`src/rtl/vote_round_tally.sv`:
```
// vote_round_tally: per-session tally of one-hot 3-voter counts and final majority.
// Optional per-vote-count histogram (hist_flat) enabled by defining TALLY_HIST_EN.
module vote_round_tally #(
    parameter  int NUM_ROUNDS = 5,
    localparam int RND_W      = $clog2(NUM_ROUNDS + 1),
    localparam int VOTE_W     = $clog2(3 * NUM_ROUNDS + 1)
) (
    input  logic              clk,
    input  logic              rst,
    input  logic              start,
    input  logic [3:0]        count_onehot,
    input  logic              count_valid,
    output logic              count_ready,
    output logic [RND_W-1:0]  approved_cnt,
    output logic [RND_W-1:0]  rejected_cnt,
    output logic [RND_W-1:0]  rounds_done,
    output logic [VOTE_W-1:0] total_votes,
    output logic              done,
    output logic              final_approved,
    output logic              err_onehot
`ifdef TALLY_HIST_EN
    ,
    output logic [4*RND_W-1:0] hist_flat
`endif
);

    localparam logic [1:0] IDLE    = 2'd0;
    localparam logic [1:0] COLLECT = 2'd1;
    localparam logic [1:0] DONE    = 2'd2;

    localparam logic [RND_W-1:0] LAST_RND = RND_W'(NUM_ROUNDS);

    logic [1:0]       state;
    logic             word_ok;
    logic [1:0]       k;
    logic             xfer;
    logic             take;
    logic             clr;
    logic             is_appr;
    logic [RND_W-1:0] rounds_nx;
    logic [RND_W-1:0] appr_nx;
    logic [RND_W-1:0] rej_nx;
    logic             last_rnd;

    // Decode the one-hot count word into a vote count k and a validity flag.
    always_comb begin
        word_ok = 1'b1;
        k       = 2'd0;
        case (count_onehot)
            4'b0001: k = 2'd0;
            4'b0010: k = 2'd1;
            4'b0100: k = 2'd2;
            4'b1000: k = 2'd3;
            default: word_ok = 1'b0;
        endcase
    end

    // Handshake qualifiers and post-update counts for the final decision.
    always_comb begin
        xfer      = count_valid && count_ready;
        take      = xfer && word_ok;
        clr       = start && (state != COLLECT);
        is_appr   = k[1];
        rounds_nx = rounds_done + RND_W'(1);
        appr_nx   = approved_cnt + RND_W'(is_appr);
        rej_nx    = rejected_cnt + RND_W'(!is_appr);
        last_rnd  = (rounds_nx == LAST_RND);
    end

    // Session FSM; ready, done and the final decision are registered with it.
    always_ff @(posedge clk or posedge rst) begin
        if (rst) begin
            state          <= IDLE;
            count_ready    <= 1'b0;
            done           <= 1'b0;
            final_approved <= 1'b0;
        end else begin
            case (state)
                IDLE: begin
                    if (start) begin
                        state       <= COLLECT;
                        count_ready <= 1'b1;
                    end
                end
                COLLECT: begin
                    if (take && last_rnd) begin
                        state          <= DONE;
                        count_ready    <= 1'b0;
                        done           <= 1'b1;
                        final_approved <= (appr_nx > rej_nx);
                    end
                end
                DONE: begin
                    if (start) begin
                        state          <= COLLECT;
                        count_ready    <= 1'b1;
                        done           <= 1'b0;
                        final_approved <= 1'b0;
                    end
                end
                default: begin
                    state          <= IDLE;
                    count_ready    <= 1'b0;
                    done           <= 1'b0;
                    final_approved <= 1'b0;
                end
            endcase
        end
    end

    // Round counters and sticky error; bad words are consumed but not counted.
    always_ff @(posedge clk or posedge rst) begin
        if (rst) begin
            approved_cnt <= '0;
            rejected_cnt <= '0;
            rounds_done  <= '0;
            total_votes  <= '0;
            err_onehot   <= 1'b0;
        end else if (clr) begin
            approved_cnt <= '0;
            rejected_cnt <= '0;
            rounds_done  <= '0;
            total_votes  <= '0;
            err_onehot   <= 1'b0;
        end else if (xfer) begin
            if (!word_ok) begin
                err_onehot <= 1'b1;
            end else begin
                rounds_done  <= rounds_nx;
                total_votes  <= total_votes + VOTE_W'(k);
                approved_cnt <= appr_nx;
                rejected_cnt <= rej_nx;
            end
        end
    end

`ifdef TALLY_HIST_EN
    logic [RND_W-1:0] hist [4];

    // One counter per vote count; only valid rounds are binned.
    always_ff @(posedge clk or posedge rst) begin
        if (rst) begin
            for (int i = 0; i < 4; i++) hist[i] <= '0;
        end else if (clr) begin
            for (int i = 0; i < 4; i++) hist[i] <= '0;
        end else if (take) begin
            hist[k] <= hist[k] + RND_W'(1);
        end
    end

    for (genvar g = 0; g < 4; g++) begin : g_hist
        assign hist_flat[g*RND_W +: RND_W] = hist[g];
    end
`endif

endmodule
```
`config.mk`:
```
export PLATFORM = ihp-sg13g2
export DESIGN_NAME = vote_round_tally
export DESIGN_NICKNAME = d
export VERILOG_FILES = /design/src/rtl/vote_round_tally.sv
export SDC_FILE = /design/constraint.sdc
export NUM_CORES = 1
export LEC_CHECK = 0
export BUFFER_PORTS_ARGS = -buffer_cell sg13g2_buf_2
export CORE_ASPECT_RATIO = 1.25
export CORE_MARGIN = 20
export CORE_UTILIZATION = 30
export CTS_BUF_LIST = sg13g2_buf_4
export DETAILED_ROUTE_END_ITERATION = 8
export SYNTH_ARGS = -nofsm -noshare
export SYNTH_HDL_FRONTEND = slang
export SYNTH_SLANG_ARGS = --single-unit
```
`constraint.sdc`:
```
create_clock -name clk -period 2.9 [get_ports clk]
set_clock_uncertainty 0.1 [all_clocks]
set_input_delay 0.29 -clock clk [delete_from_list [all_inputs] [get_ports clk]]
set_output_delay 0.29 -clock clk [all_outputs]
set_load 0.02 [all_outputs]
```
After elaboration in Yosys (flattened, before gate mapping)

Cells that the tools add are included.

Output and inout port bits: 17
Latch bits: 0
Bits in registers: 19
Bits in read-only memories: 0
Memories kept: 0
Bits in writable memories: 0
Input port bits: 8
Word-level logic and storage cells: 69

Multipliers: 0
Add/subtract/negate cells: 4
Bitwise operators: 1
Mux-type cells: 28
Div/mod/pow operators: 0
Reduce and logical (&&, ||, !) cells: 14
Magnitude comparators: 1
Shifts and indexed selects: 0
Equal/unequal tests: 12

Operators by type and width:

| operator            | number |
|---|---|
| $mux 3              | 9 |
| $mux 4              | 3 |
| $mux 1              | 9 |
| $add 3x1->3         | 2 |
| $ne 2x1->1 const B  | 3 |
| $pmux 1 s3          | 2 |
| $pmux 2 s3          | 1 |
| $reduce_and 2->1    | 3 |
| $add 4x2->4         | 1 |
| $eq 4x1->1 const B  | 1 |
| $eq 4x2->1 const B  | 1 |
| $eq 4x3->1 const B  | 1 |
| $eq 4x4->1 const B  | 1 |
| $logic_and 1x1->1   | 4 |
| $mux 2              | 2 |
| $ne 2x2->1 const B  | 2 |
| $pmux 2 s2          | 1 |
| $reduce_bool 2->1   | 2 |
| $reduce_or 4->1     | 1 |
| $add 3x1->3 const B | 1 |
| $eq 3x3->1 const B  | 1 |
| $gt 3x3->1          | 1 |
| $reduce_and 3->1    | 1 |
| $eq 2x1->1 const B  | 1 |
| other kinds (6)     | 6 |

Logic depth before layout (Yosys ltp)

Gate-level depths: netlist (run 1).

Depth after elaboration: 7
Gate-level depth with buffers: 7
Gate-level depth less buffers: 6

Worst setup path after synthesis (run 1)

OpenSTA, ideal clock, no wires.

Path kind: input to register
Start: in count_onehot[2]
End: reg total_votes[3]
Required time: 2678 ps
Stages: 6
Data arrival time: 1048 ps
Path buffers: 0
Library setup time: 122 ps
Setup slack: 1630 ps
Path through: xor2_1 > nand2_2 > o21ai_1 > nand4_1 > xor2_1 > nor2_1

Longest elaborated chain between the ends: 6
Elaborated cells on any way between the ends: 13
Classes of those cells: 1 x add/sub; 4 x eq/ne; 5 x mux; 3 x reduce/logical

RTL lines:

| what                                     | RTL line | source |
|---|---|---|
| start: declaration                       | 11       | `input logic [3:0] count_onehot,` |
| $eq 4x4->1, or another cell as far along | 49       | `case (count_onehot)` |
| $pmux 2 s3                               | 49       |  |
| $add 4x2->4                              | 130      | `total_votes <= total_votes + VOTE_W'(k);` |
| $mux 4                                   | 126      | `if (!word_ok) begin` |
| $mux 4                                   | 125      | `end else if (xfer) begin` |
| $mux 4                                   | 119      | `end else if (clr) begin` |
| end signal: assignment                   | 130      |  |
| end: declaration                         | 17       | `output logic [VOTE_W-1:0] total_votes,` |

Several ways; a longest one is shown, not always the timed one. The select of a mux whose other input is x is not followed.
A chain may end at the register's enable or synchronous reset.

Worst setup path in the final report (run 1)

Start: in count_onehot[3]
End: reg total_votes[3]

Same word-level chain as after synthesis.

==> results of run 1 <==
## critical path, stage by stage
cell and delay (ps):
buf_2 70, xnor2_1 100, nand2b_1 140, a21oi_2 170
buf_1 200, nand4_1 150, xor2_1 120, nor2_1 50
## per-stage QoR
stage	setup WS (ps)	util (%)
floorplan	1630	-
global route	1480	36.4
CTS	1580	36.4
finish	1570	36.4
detailed placement	1390	35.1
global placement	1410	35.1
## cell type report
type | instances | area, µm² | area share [%]
Multi-Input combinational cell | 99 | 987 | 43.6
Timing Repair Buffer | 32 | 276 | 12.2
Clock inverter | 2 | 10.9 | 0.480
Inverter | 7 | 38.1 | 1.68
Sequential cell | 18 | 882 | 38.9
Clock buffer | 5 | 72.6 | 3.20
## cells in the final DEF, fill, tap and decap left out, types with 4 or more instances in the layout
| cell type | n |
|---|---|
| a21oi_1 | 5 |
| buf_1 | 8 |
| buf_2 | 24 |
| buf_4 | 5 |
| dfrbpq_1 | 18 |
| inv_1 | 9 |
| nand2_1 | 12 |
| nand3_1 | 6 |
| nand4_1 | 6 |
| nor2_1 | 20 |
| nor2b_1 | 4 |
| o21ai_1 | 8 |
| xnor2_1 | 8 |
| xor2_1 | 9 |
## registers in the layout (all words and copies together) (netlist names)
name,count
total_votes,4
approved_cnt,3
rejected_cnt,3
rounds_done,3
count_ready,1
done,1
err_onehot,1
final_approved,1
state,1
## worst paths after layout
path | to | slack (ps) | cells after the start | startpoint
max | total_votes[3] | 1570 | 8 | count_onehot[3]
max in group asynchronous | count_ready | 1890 | 4 | rst
min in group asynchronous | rejected_cnt[1] | 320 | 2 | rst
max reg2reg | total_votes[3] | 1610 | 6 | count_ready
min reg2reg | done | 190 | 2 | done
min | done | 190 | 2 | done
## metal layers
metal,up-vias,track usage (%)
Metal4,0,0
Metal5,-,0
Metal1,510,-
Metal2,405,10.1
Metal3,7,5.05
## cells by family (layout without fill, tap and decap cells)
family	count (synthesis)	count (layout)	share of synthesized area, %
AND/OR/NAND/NOR	64	64	28.2
flip-flops	18	18	45.5
XOR/XNOR	17	17	12.7
AO/OA/AOI/OAI	16	16	8.14
buffers and inverters	11	46	3.56
multiplexers	2	2	1.87
## power by group through the flow
stage          Clock, µW  Sequential, µW  Combinational (µW)
4_1_cts              125             508                 298
5_1_grt              136             516                 327
3_5_place_dp           0             512                 296
6_report             122             506                 292
2_1_floorplan          0             546                 148
3_3_place_gp           0             511                 296
==> metrics, run 1 <==
Diodes inserted 0; unrepaired setup endpoints after global routing false; H-tree lvl count 2; Syn Nets about 140; post-route minimum period approximately 1300 ps; Setup Viol. Count Final 0; post-synthesis cell type count 25; combinational group share of total power 31.7%; clock power share a little over an eighth; fmax around 0.75 GHz; Max Slew Vio Count 0; slew margin rel. approximately 90%; hpwl dp between 2000 and 3000 µm; first-pass GRT wire length between 5000 and 6000 µm; Initial DRC Count 64; CP Capture Type register; Max-Cap Viols 0; drt pass-1 iters 4; placed cell count ~160; Area growth syn-to-layout 16.9%; via count 922; NumNets Final around 170; Post-CTS Setup Repair Bufs 0; io pins 25; Final Instance Area 2270 µm²; routed wire length approximately 3500 µm; internal power between 600 and 700 µW; n_taps 0; GP Congestion 0.486; Mapped Cells approximately 130; drt via density 5.66; sequential power share approximately 55%; DIE AREA about 15000 µm²; total power roughly 900 µW; Clk Latency, worst-skew pair about 180 ps; routed length on Metal2 just over 2000 µm; CP Launch Type input port; WHS between 150 and 200 ps; Worst Path Arrival about 1300 ps; layout cell share with drive strength beyond 1 19.6%; sum of negative setup slack 0 ps; sequential element share of the synthesized area a little under half; sw power between 200 and 300 µW; top cells by count, synth 20 x nor2_1, 18 x dfrbpq_1, 12 x nand2_1; largest net degree at the start of global routing 9; Max Buffers Root-to-Sink 2; Total GRT Usage around 3.6%; Fillers 417; clk sinks 18; cell area power density just over 400 nW/µm²; status finished clean; Synth top area share roughly 46%; PortBufs 24; worst path required time approximately 2900 ps; peak supply drop roughly 0.0019 V; Ys Warns 1; Hold Fails Final Rpt 0; DP Area ~2200 µm²; CTS Buf Count 5; remaining antenna violation count after routing 0; leading area contributor after synthesis dfrbpq_1; vias in the first global route ~930; CTS resizes 0; CTS tree done; ys flop type dfrbpq_1; CTS root buf buf_4; Metal3 wire len about 1400 µm; count leader, synth nor2_1; DRC 0; Die H about 130 µm; Area contributors post-synth dfrbpq_1 46%, nor2_1 7.5%, xor2_1 6.7%; total gr overflow 0; #FFs+latches synth 18; worst hold path class register to register; Metal4 wire len 37 µm; Critical Setup Path Class input port to register; Lkg Pwr approximately 0.25 µW; max-fanout violation count 0; initial antenna violation count 0; Max FO, Critical Path 8; Reg clk slew, reported paths roughly 40 ps; period utilization between 40 and 50%; core region area 6220 µm²; FP Rows 23; Syn Std Cell Area just under 2000 µm²; top sig layer Metal4; Layout Cells excl Fill roughly 160; switch share 30.2%; Avg Cell Area, Syn between 15 and 20 µm²; initial core utilization just over 30%; WL/cell ~22 µm; worst-margin pin slew about 250 ps; post-cts hold buffer count 0; Die Span X around 110 µm
Note: power is estimated with default switching activity, not from simulation.
==> run 2: changes to the inputs <==
==> constraint.sdc (replaced) <==
create_clock -name clk -period 1.3 [get_ports clk]
set_clock_uncertainty 0.1 [all_clocks]
set_input_delay 0.13 -clock clk [delete_from_list [all_inputs] [get_ports clk]]
set_output_delay 0.13 -clock clk [all_outputs]
set_load 0.02 [all_outputs]
==> metrics, run 2 (same netlist as run 1, synthesis figures left out) <==
Slowest-stage cell, CP dfrbpq_1; sum of negative setup slack 0 ps; DRC 0; drt pass-1 iters 4; Metal4 Usage GRT 0.130%; Max Buffers Root-to-Sink 2; post-cts hold buffer count 0; clk sinks 18; Hold Fails Final Rpt 0; Worst Path Arrival around 1100 ps; Max stage delay on crit path 260 ps; GR peak layer Metal2; Post-CTS Setup Repair Bufs 0; Metal2 GRT Util 11.1%; slew margin rel. between 90% and 100%; FP Rows 23; most frequent cells in the layout 27 x buf_2, 20 x nor2_1, 18 x dfrbpq_1; hpwl dp between 3000 and 4000 µm; register area slightly below 900 µm²; Reg clk slew, reported paths ~40 ps; Place WS 42.9 ps; Max FO, Critical Path 7; status finished clean; Setup Viol. Count Final 0; drt via density around 5.5; post-route setup slack roughly 140 ps; fmax around 0.86 GHz; Clk Latency, worst-skew pair 190 ps; worst-margin pin slew about 210 ps; initial antenna violation count 0; period utilization between 80 and 90%; routed wire length 3880 µm; unrepaired setup endpoints after global routing false; core region area approximately 6200 µm²; peak supply drop around 0.0043 V; largest net degree at the start of global routing 9; initial core utilization 31.2%; cell area power density 897 nW/µm²; cell family with most CP delay simple AND/OR/NAND/NOR gates; Largest Register total_votes; Lkg Pwr 0.246 µW; CTS root buf buf_4; total gr overflow 0; GP Congestion slightly below 0.5; CP Launch Type register; max reg flops 4; io pins 25; vias in the first global route 1007; Critical Setup Path Class register to register; WL/cell around 23 µm; remaining antenna violation count after routing 0; layout cell share with drive strength beyond 1 between 20 and 25%; Die H 130 µm; first-pass GRT wire length between 6000 and 7000 µm; H-tree lvl count 2; PortBufs 24; worst path required time 1270 ps; NumNets Final about 180; CP Capture Type register; Max Slew Vio Count 0; commonest non-fill, non-tap cell in the layout buf_2; post-route minimum period approximately 1200 ps; n_taps 0; Fillers about 440; CTS resizes 0; total power 2090 µW; Max-Cap Viols 0; CP bufs+invs 1; Multi-input gate area between 900 and 1000 µm²; Area growth syn-to-layout 20.2%; CP Cell Sequence nand2_1, a21oi_2, buf_1, nand4_1, xnor2_1, nor2_1; Initial DRC Count ~80; max-fanout violation count 0; CTS tree done; DIE AREA approximately 15000 µm²; Total GRT Usage 3.98%; via count around 950; Diodes inserted 0; CTS Buf Count 5; worst hold path class input port to register; GRT Metal3 Usage ~5.4%; Die Span X roughly 110 µm
run 2: cell type report:
type	count	area share, %
flip-flops and latches	18	37.9
inverters	7	1.64
multi-input cells	99	42.4
clock inverters	2	0.467
clock buffers	5	3.12
repair buffers	40	14.6
run 2: report_power, final:
group          switching, µW  total [µW]  internal (µW)
registers                147        1150           1000
clock network            138         284            146
logic                    361         656            295
run 2: worst paths after layout:
| kind | slack (ps) | from | cells past startpoint | to |
|---|---|---|---|---|
| setup / recovery | 140 | count_ready | 6 | rejected_cnt[2] |
| hold / removal | 50 | count_valid | 3 | err_onehot |
| setup reg to reg | 140 | count_ready | 6 | rejected_cnt[2] |
| hold reg to reg | 190 | err_onehot | 2 | err_onehot |
| max in group asynchronous | 720 | rst | 3 | total_votes[1] |
| min in group asynchronous | 120 | rst | 2 | rejected_cnt[0] |
run 2: tightest hold or removal path, delay by kind of cell:
kind / cells / cell delay, ps
buffers and inverters: 1 / 70
AO/OA/AOI/OAI: 1 / 60
AND/OR/NAND/NOR: 1 / 50
run 2: metal layers:
metal	wire length, µm	vias up
Metal3	1480	20
Metal5	0	-
Metal1	-	530
Metal4	89	0
Metal2	2310	398
run 2: through the flow:
stage                     cell area (µm²)  cells  util (%)  hold WS, ps
after global routing                 2330    171      37.5         50.2
after floorplan                      1940    128         -          151
after detailed placement             2250    164      36.1          185
after CTS                            2330    171      37.5         48.5
after global placement               2250    164      36.1          183
final                                2330    171      37.5         47.4
==> run 3: changes to the inputs <==
==> constraint.sdc (replaced) <==
create_clock -name clk -period 1.3 [get_ports clk]
set_clock_uncertainty 0.1 [all_clocks]
set_input_delay 0.065 -clock clk [delete_from_list [all_inputs] [get_ports clk]]
set_output_delay 0.065 -clock clk [all_outputs]
set_load 0.02 [all_outputs]
==> metrics, run 3 (same netlist as run 1, synthesis figures left out) <==
status finished clean; GR peak layer Metal2; CP Capture Type register; CTS resizes 0; Final Core Density 37.9%; CP Launch Type input port; core region area just over 6000 µm²; Critical Setup Path Class input port to register; Die Span X 112 µm; GP Congestion a little under 0.5; n_taps 0; FP Rows 23; worst-margin pin slew around 230 ps; initial antenna violation count 0; Lkg Pwr roughly 0.25 µW; Max FO, Critical Path 6; slew margin rel. 91.0%; Worst Path Arrival 1130 ps; reg2reg setup slack 160 ps; CTS Buf Count 5; Max Buffers Root-to-Sink 2; fmax 0.857 GHz; Clk Latency, worst-skew pair around 180 ps; CTS root buf buf_4; Max-Cap Viols 0; DP Area 2230 µm²; DIE AREA approximately 15000 µm²; io pins 25; vias in the first global route approximately 960; DRC 0; register area 882 µm²; max-fanout violation count 0; Max stage delay on crit path roughly 350 ps; worst reg2reg path depth 6; clk sinks 18; Slowest-stage cell, CP dlygate4sd3_1; Setup crit start count_valid; reg2reg end final_approved; Largest Register total_votes; CTS tree done; drt pass-1 iters 4; Metal2 GRT Util about a tenth; commonest non-fill, non-tap cell in the layout buf_2; peak supply drop ~0.0083 V; clock power share a little over an eighth; sequential power share between 50% and 60%; post-route minimum period approximately 1200 ps; period utilization 89.8%; Initial DRC Count 49; worst reg2reg path startpoint approved_cnt[1]; Reg clk slew, reported paths 40 ps; unrepaired setup endpoints after global routing false; layout cell share with drive strength beyond 1 19.1%; Diodes inserted 0; Area growth syn-to-layout 21.7%; sw power approximately 630 µW; most frequent cells in the layout 25 x buf_2, 20 x nor2_1, 18 x dfrbpq_1; Total GRT Usage about 3.8%; NumNets Final 181; routed wire length around 3700 µm; H-tree lvl count 2; via count between 900 and 1000; switch share a little under a third; worst hold path class input port to asynchronous set/reset pin; Setup Viol. Count Final 0; drt via density approximately 5.4; WL/cell roughly 21 µm; max reg flops 4; total gr overflow 0; Final Instance Area 2360 µm²; hpwl dp about 2900 µm; combinational group share of total power a little under a third; Metal4 Usage GRT 0%; CP Cell Sequence dlygate4sd3_1, buf_2, nand2_1, a21oi_2, buf_1, nand3_1, xnor2_1, nor2_1; Fillers roughly 410; largest net degree at the start of global routing 9; worst path required time ~1300 ps; Die H around 130 µm; remaining antenna violation count after routing 0; initial core utilization a little under a third; Multi-input gate area 987 µm²; Max Slew Vio Count 0; Hold Fails Final Rpt 0; GRT Metal3 Usage under 10%; cell area power density 877 nW/µm²; sum of negative setup slack 0 ps; first-pass GRT wire length 6000 µm; PortBufs 24; internal power 1440 µW
[run 3: worst max-delay path by stage]
stage | endpoint | slack, ps
final | rounds_done[2] | 130
after global routing | rejected_cnt[2] | 10
after CTS | rounds_done[2] | 100
after detailed placement | total_votes[3] | 80
after global placement | final_approved | 80
after floorplan | final_approved | 170
[run 3: what timing repair did]
item                       4_1_cts  5_1_grt
hold buffers                     2        0
setup endpoints to repair        0        2
hold endpoints to repair         2        0
setup buffers                    0        2
[run 3: layout make-up]
type / count / share of cell area (%)
Timing Repair Buffer: 42 / 15.6
Inverter: 7 / 1.62
Sequential cell: 18 / 37.4
Multi-Input combinational cell: 99 / 41.8
Clock buffer: 5 / 3.08
Clock inverter: 2 / 0.462
[run 3: worst max-delay path: cells and delay by family]
| kind | cells | cell delay [ps] |
|---|---|---|
| AOI/OAI and AO/OA | 1 | 110 |
| and+or+nand+nor | 3 | 250 |
| xor gates and xnor gates | 1 | 110 |
| buffers and inverters | 3 | 590 |
[run 3: power by group through the flow]
stage	clock network [µW]	registers (µW)	logic (µW)
CTS	283	1150	661
floorplan	0	1220	329
global route	304	1170	725
detailed placement	0	1160	651
global placement	0	1160	653
finish	274	1150	645
[run 3: per-stage QoR]
step           total power (µW)  hold WS (ps)  worst slack (ps)  std cells
2_1_floorplan              1550          85.7               170        128
3_3_place_gp               1810           178              81.5        162
3_5_place_dp               1810           177              78.1        162
4_1_cts                    2090          83.6              98.2        171
5_1_grt                    2200          84.4              14.7        173
6_report                   2070          80.5               133        173
[run 3: metal layers]
layer   wire length (µm)  up-vias  part of all wire [%]
Metal1                 -      535                     -
Metal2              2210      392                    60
Metal3              1450        0                    40
Metal4                 0        0                     0
Metal5                 0        -                     0
